**config.mk**
```make
export PLATFORM = asap7
export DESIGN_NAME = addn_serial
export DESIGN_NICKNAME = d
export VERILOG_FILES = /design/src/rtl/addn_serial.sv
export SDC_FILE = /design/constraint.sdc
export NUM_CORES = 1
export LEC_CHECK = 0
export BUFFER_PORTS_ARGS = -buffer_cell BUFx4_ASAP7_75t_R
export CORE_MARGIN = 0.75
export CORE_UTILIZATION = 25
export CORNER = BC
export CTS_CLUSTER_DIAMETER = 50
export DETAILED_ROUTE_END_ITERATION = 6
export GPL_TIMING_DRIVEN = 0
export PLACE_DENSITY = 0.5
export REMOVE_ABC_BUFFERS = 1
export SLEW_MARGIN = 30
export SYNTH_ARGS = -nofsm -noshare
export SYNTH_HDL_FRONTEND = slang
export SYNTH_SLANG_ARGS = --single-unit
```
**constraint.sdc**
```tcl
# times in ps, capacitances in fF
create_clock -name clk -period 370 [get_ports clk]
set_clock_uncertainty 15 [all_clocks]
set_input_delay 18.5 -clock clk [delete_from_list [all_inputs] [get_ports clk]]
set_output_delay 18.5 -clock clk [all_outputs]
set_load 3 [all_outputs]
```
**src/rtl/addn_serial.sv**
```systemverilog
// Digit-serial adder: adds DIGIT bits per cycle, LSB digit first, with a ready/valid handshake.
// Define ADDN_SUB_EN to add the sub port and A - B - Cin subtraction.
module addn_serial #(
  parameter int WIDTH = 16,
  parameter int DIGIT = 4
) (
  input  logic             clk,
  input  logic             rst_n,
  input  logic             in_valid,
  output logic             in_ready,
  input  logic [WIDTH-1:0] A,
  input  logic [WIDTH-1:0] B,
  input  logic             Cin,
`ifdef ADDN_SUB_EN
  input  logic             sub,
`endif
  output logic             out_valid,
  input  logic             out_ready,
  output logic [WIDTH-1:0] sum,
  output logic             cout,
  output logic             ovf
);

  localparam int NDIG = (DIGIT > 0) ? WIDTH / DIGIT : 1;
  localparam int CW   = (NDIG > 1) ? $clog2(NDIG) : 1;
  localparam logic [CW-1:0] LAST = CW'(NDIG - 1);

  generate
    if (DIGIT <= 0) begin : g_bad_digit
      $error("addn_serial: DIGIT must be positive");
    end else if ((WIDTH % DIGIT) != 0) begin : g_bad_width
      $error("addn_serial: WIDTH must be a multiple of DIGIT");
    end
  endgenerate

  typedef enum logic [1:0] {IDLE, RUN, DONE} state_t;

  state_t           state;
  state_t           state_nxt;
  logic [CW-1:0]    cnt;
  logic [WIDTH-1:0] a_r;
  logic [WIDTH-1:0] b_r;
  logic [WIDTH-1:0] acc;
  logic [WIDTH-1:0] acc_upd;
  logic             c_r;
  logic             sub_i;
  logic [31:0]      sh;
  logic [DIGIT-1:0] a_dig;
  logic [DIGIT-1:0] b_dig;
  logic [DIGIT-1:0] d_sum;
  logic             d_cout;
  logic             d_cmsb;
  logic             last;

`ifdef ADDN_SUB_EN
  assign sub_i = sub;
`else
  assign sub_i = 1'b0;
`endif

  function automatic logic [DIGIT:0] digit_add(input logic [DIGIT-1:0] x,
                                               input logic [DIGIT-1:0] y,
                                               input logic             ci);
    digit_add = {1'b0, x} + {1'b0, y} + {{DIGIT{1'b0}}, ci};
  endfunction

  // Digit slice selected by the counter; the carry into the digit MSB feeds overflow detection.
  always_comb begin
    sh              = 32'(cnt) * 32'(DIGIT);
    a_dig           = DIGIT'(a_r >> sh);
    b_dig           = DIGIT'(b_r >> sh);
    {d_cout, d_sum} = digit_add(a_dig, b_dig, c_r);
    d_cmsb          = a_dig[DIGIT-1] ^ b_dig[DIGIT-1] ^ d_sum[DIGIT-1];
    acc_upd         = WIDTH'(d_sum) << sh;
    last            = (cnt == LAST);
  end

  always_ff @(posedge clk or negedge rst_n) begin
    if (!rst_n) state <= IDLE;
    else        state <= state_nxt;
  end

  always_comb begin
    state_nxt = state;
    case (state)
      IDLE:    if (in_valid)  state_nxt = RUN;
      RUN:     if (last)      state_nxt = DONE;
      DONE:    if (out_ready) state_nxt = IDLE;
      default:                state_nxt = IDLE;
    endcase
  end

  assign in_ready  = (state == IDLE);
  assign out_valid = (state == DONE);

  // Operands are captured already inverted for subtraction so RUN only ever adds.
  always_ff @(posedge clk or negedge rst_n) begin
    if (!rst_n) begin
      cnt  <= '0;
      a_r  <= '0;
      b_r  <= '0;
      acc  <= '0;
      c_r  <= 1'b0;
      sum  <= '0;
      cout <= 1'b0;
      ovf  <= 1'b0;
    end else begin
      case (state)
        IDLE: begin
          if (in_valid) begin
            a_r <= A;
            b_r <= B ^ {WIDTH{sub_i}};
            c_r <= Cin ^ sub_i;
            acc <= '0;
            cnt <= '0;
          end
        end
        RUN: begin
          acc <= acc | acc_upd;
          c_r <= d_cout;
          if (last) begin
            sum  <= acc | acc_upd;
            cout <= d_cout;
            ovf  <= d_cout ^ d_cmsb;
          end else begin
            cnt <= cnt + CW'(1);
          end
        end
        default: ;
      endcase
    end
  end

endmodule

```
==> results.toml, run 1 <==
[outcome]
outcome = "completed"

[sta]
setup_viol = 0
timing.max_slew.rel_slack_pct = 37.5
layout_setup_ws_ps = 42.9
worst_hold_slack_ps = 6.38
tightestPinTransition_ps = 200
rsz0062_at_grt = "no"
finalHoldViolations = 0
maximum_clock_frequency_mhz = 3060
post-route-min-period_ps = 327
layout_worst_path_cycle_share_pct = 88.4
final_max_slew_viol_count = 0

[routing]
drtPass1Iterations = 4
wl_microns = 946
ant_nets = 0
vias = 3527
avgViaCountPerCell = 5.34
detail_route.iter0.violations = 46
drcViolationCount = 0
detail_route.wl_per_cell_microns = 1.43

[min_path]
min_path_type = "in2reg"

[setup_path]
worstPathCellList = "INVx1, OA21x2, FAx1, INVx1, FAx1, INVx1, MAJx2, MAJx2, OA21x2, OAI22x1, BUFx2"
timing.critical_path.fanout_max = 12
cp.arrival_ps = 348
cp.required_ps = 391
reg2reg_setup_slack_ps = 43
critical_path.most_common_cell = "INVx1_ASAP7_75t_R"
worstPathBufferInverterCount = 4
slowest_stage = "DFFASRHQNx1_ASAP7_75t_R"
critPathKind = "reg2reg"
worst_setup_path_start_kind = "flop"
critPathTopFamily = "adder cells"
endpoint_kind_of_the_worst_setup_timing_path = "flop"
critPathMaxStageDelay_ps = 72

[cts]
clock_sinks = 71
cts_inserted_buffers = 9
maximum_buffer_depth_of_the_clock_tree = 2
clk-insertion-delay-late_ps = 48
clk_root_buffer_cell = "BUFx4_ASAP7_75t_R"
worst_setup_hold_path_clk_slew_ps = 18
clock_tree_from_tritoncts = "done"
cts-htree-levels = 3

[pwr]
p_leak_uw = 0.0336
post-layout-total-power_uw = 1980
power_density_nw_per_um2 = 28100
ir_drop_mv = 5.22

[global_route]
grt_pass1_vias = 3542
global_route.usage.total_pct = 5.11
grt_first_pass_wirelength_microns = 1590
grt-ovfl-total = 0
grt_max_degree = 59

[placement]
place_ws_ps = -22.6
routabilityCongestion = 0.519
hpwlAfterDp_microns = 609
portBuffers = 56

[logic_synthesis]
synth.distinct_cells = 26
ys_ff_latch = 71
async_flop_share_pct = 100
synth_area_sq_um = 49.4
synthDominantCellAreaShare_pct = 54.4
synthFlopType = "DFFASRHQNx1_ASAP7_75t_R"
cell_taking_the_most_area_after_synthesis = "DFFASRHQNx1_ASAP7_75t_R"
netlist_top_cells_area = "DFFASRHQNx1_ASAP7_75t_R, AO21x1_ASAP7_75t_R, NOR2x1_ASAP7_75t_R"
yosys-top-cells-count = "DFFASRHQNx1_ASAP7_75t_R, AO21x1_ASAP7_75t_R, NOR2x1_ASAP7_75t_R, INVx1_ASAP7_75t_R, OA21x2_ASAP7_75t_R"
post_synth_inst_count = 321
yosysWarningCount = 1
ys_seq_area_share_pct = 54.4
synth.avg_cell_area_sq_um = 0.154
yosys.cell_count.top_type = "DFFASRHQNx1_ASAP7_75t_R"

[floorplan]
die_w_microns = 15.6
fp-row-count = 51
io_pins = 57
die_y_microns = 15.6
start_util_pct = 25.6
design.die.area_sq_um = 242
coreArea_sq_um = 193

[finish]
post_route_cells_drive_above_1_share_pct = 43.9
antenna_cells = 0
flow.area_growth_from_synthesis_pct = 42.4
utilization_pct = 36.4
nets = 592

[job]
cap_violations = 0
worst register-to-register path, stage delays in order, from the launching register on:
cell,delay [ps]
DFFASRHQNx1_ASAP7_75t_R,72
INVx1_ASAP7_75t_R,41
OA21x2_ASAP7_75t_R,31
FAx1_ASAP7_75t_R,20
INVx1_ASAP7_75t_R,16
FAx1_ASAP7_75t_R,18
INVx1_ASAP7_75t_R,13
MAJx2_ASAP7_75t_R,22
MAJx2_ASAP7_75t_R,24
OA21x2_ASAP7_75t_R,20
OAI22x1_ASAP7_75t_R,10
BUFx2_ASAP7_75t_R,15
state kept, by name, summed over array words and instances, names as in the netlist:
name / flops
a_r: 16
acc: 16
b_r: 16
c_r: 1
cnt: 2
cout: 1
ovf: 1
state: 2
sum: 16
cell families (layout without fill, tap and decap cells):
family          count (synthesis)  in the layout  synth area share [%]
xor+xnor                        5              5                  1.68
simple gates                   92             92                  16.5
buf+inv                        53            220                  5.93
other cells                     1             71                0.0885
fa+ha+maj                       6              6                  1.89
compound gates                 93             93                  19.5
flops                          71             71                  54.4
power breakdown:
group          internal, uW  leakage (uW)  switching, uW
Sequential              487       0.00816            107
Clock                   109       0.00147            107
Combinational           606        0.0239            559
Total                  1200        0.0336            773
cell usage in the layout (no fill, tap or decap), drive strengths merged, types with 2 or more instances in the layout:
master	netlist	layout
BUF	17	181
DFFASRHQN	71	71
TIEHI	1	71
AO21	43	43
NOR2	42	42
INV	36	39
OA21	24	24
NAND2	23	23
AND2	12	12
OAI22	12	12
OA211	8	8
OR2	6	6
AND3	5	5
OR3	4	4
AOI21	4	4
MAJ	4	4
XNOR2	4	4
FA	2	2
what timing repair did:
action	4_1_cts	5_1_grt
setup buffers	1	3
hold buffers	107	0
endpoints found under the hold margin	105	0
setup endpoints to repair	4	2
resized for setup	0	0
layout make-up:
| type | count | area (sq um) |
|---|---|---|
| multi-input cells | 196 | 19.7 |
| repair buffers | 168 | 14.3 |
| flip-flops and latches | 71 | 26.9 |
| well taps | 102 | 2.97 |
| inverters | 36 | 1.59 |
| fillers | 954 | 123 |
| tie cells | 71 | 3.11 |
| clock inverters | 3 | 0.277 |
| clock buffers | 13 | 1.57 |
worst paths after layout:
kind	startpoint	to	cells after the start
min	Cin	c_r$_DFFE_PN0P_	6
max in group asynchronous	rst_n	b_r[1]$_DFFE_PN0P_	5
max reg2reg	cnt[1]$_DFFE_PN0P_	c_r$_DFFE_PN0P_	11
min in group asynchronous	rst_n	b_r[12]$_DFFE_PN0P_	5
min reg2reg	acc[15]$_DFFE_PN0P_	acc[15]$_DFFE_PN0P_	1
max	cnt[1]$_DFFE_PN0P_	c_r$_DFFE_PN0P_	11
per-stage QoR:
stage               setup TNS (ps)  std cells  area (sq um)
floorplan                        0        374          51.2
global placement              -761        532          59.9
detailed placement           -47.5        533          60.3
CTS                              0        657          70.1
global route                     0        660          70.4
finish                           0        660          70.4
layer usage:
metal / share of wire (%) / wire, microns / vias to the layer above / global-route usage [%]
M7: 0 / 0 / - / 0
M6: 0 / 0 / 0 / 0
M5: 3.1 / 29 / 0 / 1.66
M4: 5.9 / 56 / 35 / 2.01
M3: 49 / 462 / 113 / 10.3
M2: 42 / 398 / 1954 / 11.0
M1: - / - / 1425 / -
Note: power is estimated with default switching activity, not from simulation.
==> run 2: changes to the inputs <==
--- a/config.mk
+++ b/config.mk
@@ -6,12 +6,15 @@
 export NUM_CORES = 1
 export LEC_CHECK = 0
 export BUFFER_PORTS_ARGS = -buffer_cell BUFx4_ASAP7_75t_R
+export CORE_ASPECT_RATIO = 0.7
 export CORE_MARGIN = 0.75
 export CORE_UTILIZATION = 25
 export CORNER = BC
 export CTS_CLUSTER_DIAMETER = 50
+export CTS_CLUSTER_SIZE = 10
 export DETAILED_ROUTE_END_ITERATION = 6
 export GPL_TIMING_DRIVEN = 0
+export MAX_ROUTING_LAYER = M5
 export PLACE_DENSITY = 0.5
 export REMOVE_ABC_BUFFERS = 1
 export SLEW_MARGIN = 30
==> run 2 against run 1 <==
Net effect: critical path depth stayed put; clock power down 3%; sequential share of layout area grew 0.16 points; first-iteration DRC count down 8.7%; largest power group unchanged; non-clock buffer count up 1; count of clock-buffer cells in the layout down 3; final cell count fell by 2.3%; final area fell by 0.41%; highest routed layer unchanged; utilization fell by 0.46 points.
==> results.toml, run 2 (synthesis gave the netlist of run 1 again) <==
[cts]
cts_inserted_buffers = 9
clk-insertion-delay-late_ps = 48
post_cts_resize_count = 0
clk_root_buffer_cell = "BUFx4_ASAP7_75t_R"
worst_setup_hold_path_clk_slew_ps = 19
cts-htree-levels = 3
clock_sinks = 71
maximum_buffer_depth_of_the_clock_tree = 2
clock_tree_from_tritoncts = "done"

[global_route]
grt_pass1_vias = 3617
grt_first_pass_wirelength_microns = 1690
grt_max_degree = 43
global_route.usage.total_pct = 7.02
grt-ovfl-total = 0

[setup_path]
endpoint_kind_of_the_worst_setup_timing_path = "flop"
worst_r2r_path_depth = 11
worst_setup_path_start_kind = "flop"
cp.required_ps = 390
reg2reg_setup_slack_ps = 32
timing.critical_path.fanout_max = 12
cp.arrival_ps = 357
critPathKind = "reg2reg"

[routing]
detail_route.iter0.violations = 42
drtPass1Iterations = 4
ant_nets = 0
vias = 3556
avgViaCountPerCell = 5.51
drcViolationCount = 0
detail_route.wl_per_cell_microns = 1.58
wl_microns = 1020

[finish]
mostFrequentLayoutCell = "BUFx2_ASAP7_75t_R"
nets = 593
fin_area_sq_um = 70.1
area.sequential_sq_um = 26.9
multiInputGateArea_sq_um = 19.7
filler_cell_count = 987
antenna_cells = 0
final_cell_mix = "BUFx2_ASAP7_75t_R, DFFASRHQNx1_ASAP7_75t_R, TIEHIx1_ASAP7_75t_R"
layout.cells.non_filler = 645
flow.area_growth_from_synthesis_pct = 41.8
post_route_cells_drive_above_1_share_pct = 44.0

[sta]
setup_viol = 0
tightestPinTransition_ps = 186
post-route-min-period_ps = 338
maximum_clock_frequency_mhz = 2960
rsz0062_at_grt = "no"
layout_worst_path_cycle_share_pct = 91.3
final_max_slew_viol_count = 0
finalHoldViolations = 0
timing.max_slew.rel_slack_pct = 41.7

[min_path]
worstHoldPathCells = 6
min_path_type = "in2reg"

[job]
cap_violations = 0

[placement]
portBuffers = 56
hpwlAfterDp_microns = 634
place.detailed.instances = 517
routabilityCongestion = 0.533
postPlaceCellArea_sq_um = 59.8

[floorplan]
die_y_microns = 13.3
io_pins = 57
fp-row-count = 43
start_util_pct = 25.4
design.die.area_sq_um = 243
coreArea_sq_um = 195
die_w_microns = 18.3

[outcome]
outcome = "completed"

[pwr]
post-layout-total-power_uw = 1980
power_density_nw_per_um2 = 28200
p_leak_uw = 0.0335
ir_drop_mv = 9.72
[run 2: worst paths after layout]
kind / startpoint / end
max in group asynchronous: rst_n / a_r[9]$_DFFE_PN0P_
min in group asynchronous: rst_n / state[0]$_DFFE_PN0P_
max reg2reg: cnt[1]$_DFFE_PN0P_ / c_r$_DFFE_PN0P_
min: Cin / c_r$_DFFE_PN0P_
min reg2reg: acc[15]$_DFFE_PN0P_ / acc[15]$_DFFE_PN0P_
max: cnt[1]$_DFFE_PN0P_ / c_r$_DFFE_PN0P_
[run 2: cell type report]
cell class | instances | area share [%]
Timing Repair Buffer | 169 | 20.5
Clock inverter | 6 | 1.14
Clock buffer | 10 | 1.64
Inverter | 36 | 2.27
Multi-Input combinational cell | 196 | 28.1
Tap cell | 86 | 3.58
Tie cell | 71 | 4.43
Sequential cell | 71 | 38.4
[run 2: where the power goes]
group / internal [uW] / leakage, uW / total [uW] / switching [uW]
Sequential: 486 / 0.00816 / 596 / 110
Clock: 88.8 / 0.00138 / 209 / 120
Combinational: 606 / 0.0240 / 1170 / 565
Total: 1180 / 0.0335 / 1980 / 796
[run 2: critical path, cell delays in order, from the launching register on]
cell                     delay, ps
DFFASRHQNx1_ASAP7_75t_R         75
INVx1_ASAP7_75t_R               42
OA21x2_ASAP7_75t_R              29
FAx1_ASAP7_75t_R                21
INVx1_ASAP7_75t_R               16
FAx1_ASAP7_75t_R                18
INVx1_ASAP7_75t_R               14
MAJx2_ASAP7_75t_R               22
MAJx2_ASAP7_75t_R               23
OA21x2_ASAP7_75t_R              19
OAI22x1_ASAP7_75t_R             10
BUFx2_ASAP7_75t_R               15
[run 2: per-layer routing]
layer | track usage [%] | vias up | routed length (microns)
M7 | - | - | 0
M6 | - | 0 | 0
M5 | 1.32 | 0 | 27
M4 | 1.66 | 41 | 51
M3 | 10.5 | 137 | 476
M2 | 12.9 | 1950 | 461
M1 | - | 1428 | -
[run 2: repair_timing]
item | 4_1_cts | 5_1_grt
endpoints found under the setup margin | 11 | 2
hold endpoints to repair | 105 | 1
hold buffers | 107 | 1
setup buffers | 1 | 3
pin swaps | 0 | 0
[run 2: through the flow]
stage / setup slack [ps] / utilization [%] / hold WS (ps) / TNS (ps)
after global placement: -27.5 / 30.5 / 22.7 / -812
after detailed placement: -25.2 / 30.7 / 23.2 / -58.9
after floorplan: 11.2 / - / -13.4 / 0
final: 32.2 / 36.0 / 7.00 / 0
after global routing: 15.6 / 36.0 / 4.84 / 0
after CTS: 4.91 / 35.8 / 1.16 / 0
==> run 3: changes to the inputs <==
--- a/config.mk
+++ b/config.mk
@@ -14,7 +14,6 @@
 export CTS_CLUSTER_SIZE = 10
 export DETAILED_ROUTE_END_ITERATION = 6
 export GPL_TIMING_DRIVEN = 0
-export MAX_ROUTING_LAYER = M5
 export PLACE_DENSITY = 0.5
 export REMOVE_ABC_BUFFERS = 1
 export SLEW_MARGIN = 30
==> constraint.sdc (replaced) <==
# times in ps, capacitances in fF
create_clock -name clk -period 350 [get_ports clk]
set_clock_uncertainty 15 [all_clocks]
set_input_delay 17.5 -clock clk [delete_from_list [all_inputs] [get_ports clk]]
set_output_delay 17.5 -clock clk [all_outputs]
set_load 3 [all_outputs]
==> run 3 against run 2 <==
Net effect: die area is the same; critical path type unchanged; global-route usage fell by 1.6 points; combinational power rose by 7%; largest cell class unchanged; worst setup slack lost 9.8 ps; power up 5.9%; hold slack got worse by 0.92 ps; register-to-register slack lost 9.8 ps.
==> results.toml, run 3 (synthesis gave the netlist of run 1 again) <==
[routing]
drtPass1Iterations = 3
drcViolationCount = 0
avgViaCountPerCell = 5.56
wl_microns = 1030
detail_route.iter0.violations = 51
detail_route.wl_per_cell_microns = 1.60
vias = 3601
ant_nets = 0

[cts]
clk-insertion-delay-late_ps = 48
clk_root_buffer_cell = "BUFx4_ASAP7_75t_R"
clock_sinks = 71
cts_inserted_buffers = 9
clock_tree_from_tritoncts = "done"
maximum_buffer_depth_of_the_clock_tree = 2
post_cts_resize_count = 0
worst_setup_hold_path_clk_slew_ps = 19
cts-htree-levels = 3

[pwr]
ir_drop_mv = 10.2
power_density_nw_per_um2 = 29800
p_leak_uw = 0.0336

[finish]
antenna_cells = 0
final_cell_mix = "BUFx2_ASAP7_75t_R, DFFASRHQNx1_ASAP7_75t_R, TIEHIx1_ASAP7_75t_R"
flow.area_growth_from_synthesis_pct = 42.2
post_route_cells_drive_above_1_share_pct = 44.3
nets = 596
utilization_pct = 36.1
mostFrequentLayoutCell = "BUFx2_ASAP7_75t_R"

[placement]
hpwlAfterDp_microns = 634
place_ws_ps = -45.1
routabilityCongestion = 0.503
portBuffers = 56

[global_route]
grt_pass1_vias = 3657
global_route.usage.total_pct = 5.44
grt_first_pass_wirelength_microns = 1700
grt_max_degree = 46
grt-ovfl-total = 0

[floorplan]
die_y_microns = 13.3
io_pins = 57
coreArea_sq_um = 195
fp-row-count = 43
die_w_microns = 18.3
start_util_pct = 25.4
design.die.area_sq_um = 243

[setup_path]
endpoint_kind_of_the_worst_setup_timing_path = "flop"
slowest_stage = "DFFASRHQNx1_ASAP7_75t_R"
timing.critical_path.fanout_max = 4
cp.required_ps = 371
worst_setup_path_start_kind = "flop"
critPathMaxStageDelay_ps = 56
critPathKind = "reg2reg"
cp.arrival_ps = 349
crit-reg2reg-launch = "cnt[0]$_DFFE_PN0P_"
worstPathCellList = "BUFx3, AND2x2, AO21x1, OR2x2, OA21x2, FAx1, INVx1, FAx1, INVx1, MAJx2, MAJx2, OA21x2, OAI22x1, BUFx2"
critPathLaunch = "cnt[0]$_DFFE_PN0P_"

[sta]
timing.max_slew.rel_slack_pct = 40.2
post-route-min-period_ps = 328
layout_setup_ws_ps = 22.4
finalHoldViolations = 0
rsz0062_at_grt = "no"
setup_viol = 0
maximum_clock_frequency_mhz = 3050
tightestPinTransition_ps = 191
final_max_slew_viol_count = 0
layout_worst_path_cycle_share_pct = 93.6

[job]
cap_violations = 0

[min_path]
min_path_type = "in2reg"
worstHoldStart = "A[10]"

[outcome]
outcome = "completed"
## run 3: path summary, 6_finish.rpt
check                                       to  cells past startpoint  slack, ps
setup / recovery               c_r$_DFFE_PN0P_                     14         22
hold / removal             a_r[10]$_DFFE_PN0P_                      5          6
setup reg to reg               c_r$_DFFE_PN0P_                     14         22
hold reg to reg            acc[15]$_DFFE_PN0P_                      1         23
max in group asynchronous  a_r[13]$_DFFE_PN0P_                      7        228
min in group asynchronous   a_r[0]$_DFFE_PN0P_                      6          8
## run 3: timing repair
action	4_1_cts	5_1_grt
hold endpoints to repair	105	0
endpoints found under the setup margin	18	1
hold buffers	109	0
setup buffers	4	2
## run 3: per-stage QoR
| stage | setup TNS, ps | instance area [sq um] | std cells | total power, uW | hold slack (ps) |
|---|---|---|---|---|---|
| finish | 0 | 70.3 | 648 | 2090 | 6.08 |
| global route | 0 | 70.3 | 648 | 2180 | 3.90 |
| CTS | 0 | 70.1 | 646 | 2100 | 4.74 |
| detailed placement | -306 | 59.8 | 517 | 1760 | 23.0 |
| global placement | -1896 | 59.4 | 516 | 1780 | 22.7 |
| floorplan | -9.39 | 51.2 | 374 | 1570 | -14.4 |
## run 3: final cells by class
cell class,count,area [sq um]
timing repair buffer,172,14.6
clock buffer,10,1.15
tie,71,3.11
clock inverter,6,0.802
tap,86,2.51
sequential,71,26.9
inverter,36,1.59
fill,979,125
multi-input combinational,196,19.7
## run 3: critical path: cells and delay by family, from the launching register on
kind | cells | cell delay (ps)
AO/OA/AOI/OAI | 4 | 59
adder cells (fa/ha/maj) | 4 | 85
flip-flops | 1 | 56
AND/OR/NAND/NOR | 2 | 30
buffers and inverters | 4 | 68
## run 3: routing by layer
layer  routed length (microns)  GRT usage [%]  vias up
M6                           0              0        0
M3                         486           10.6      139
M2                         459           12.9     1987
M7                           0              0        -
M1                           -              -     1434
M5                          23           1.08        0
M4                          64           1.94       41
## run 3: power by group
group / switching [uW] / leakage (uW) / internal (uW)
clock network: 127 / 0.00138 / 93.9
logic: 608 / 0.0241 / 644
registers: 108 / 0.00816 / 513
total: 843 / 0.0336 / 1250
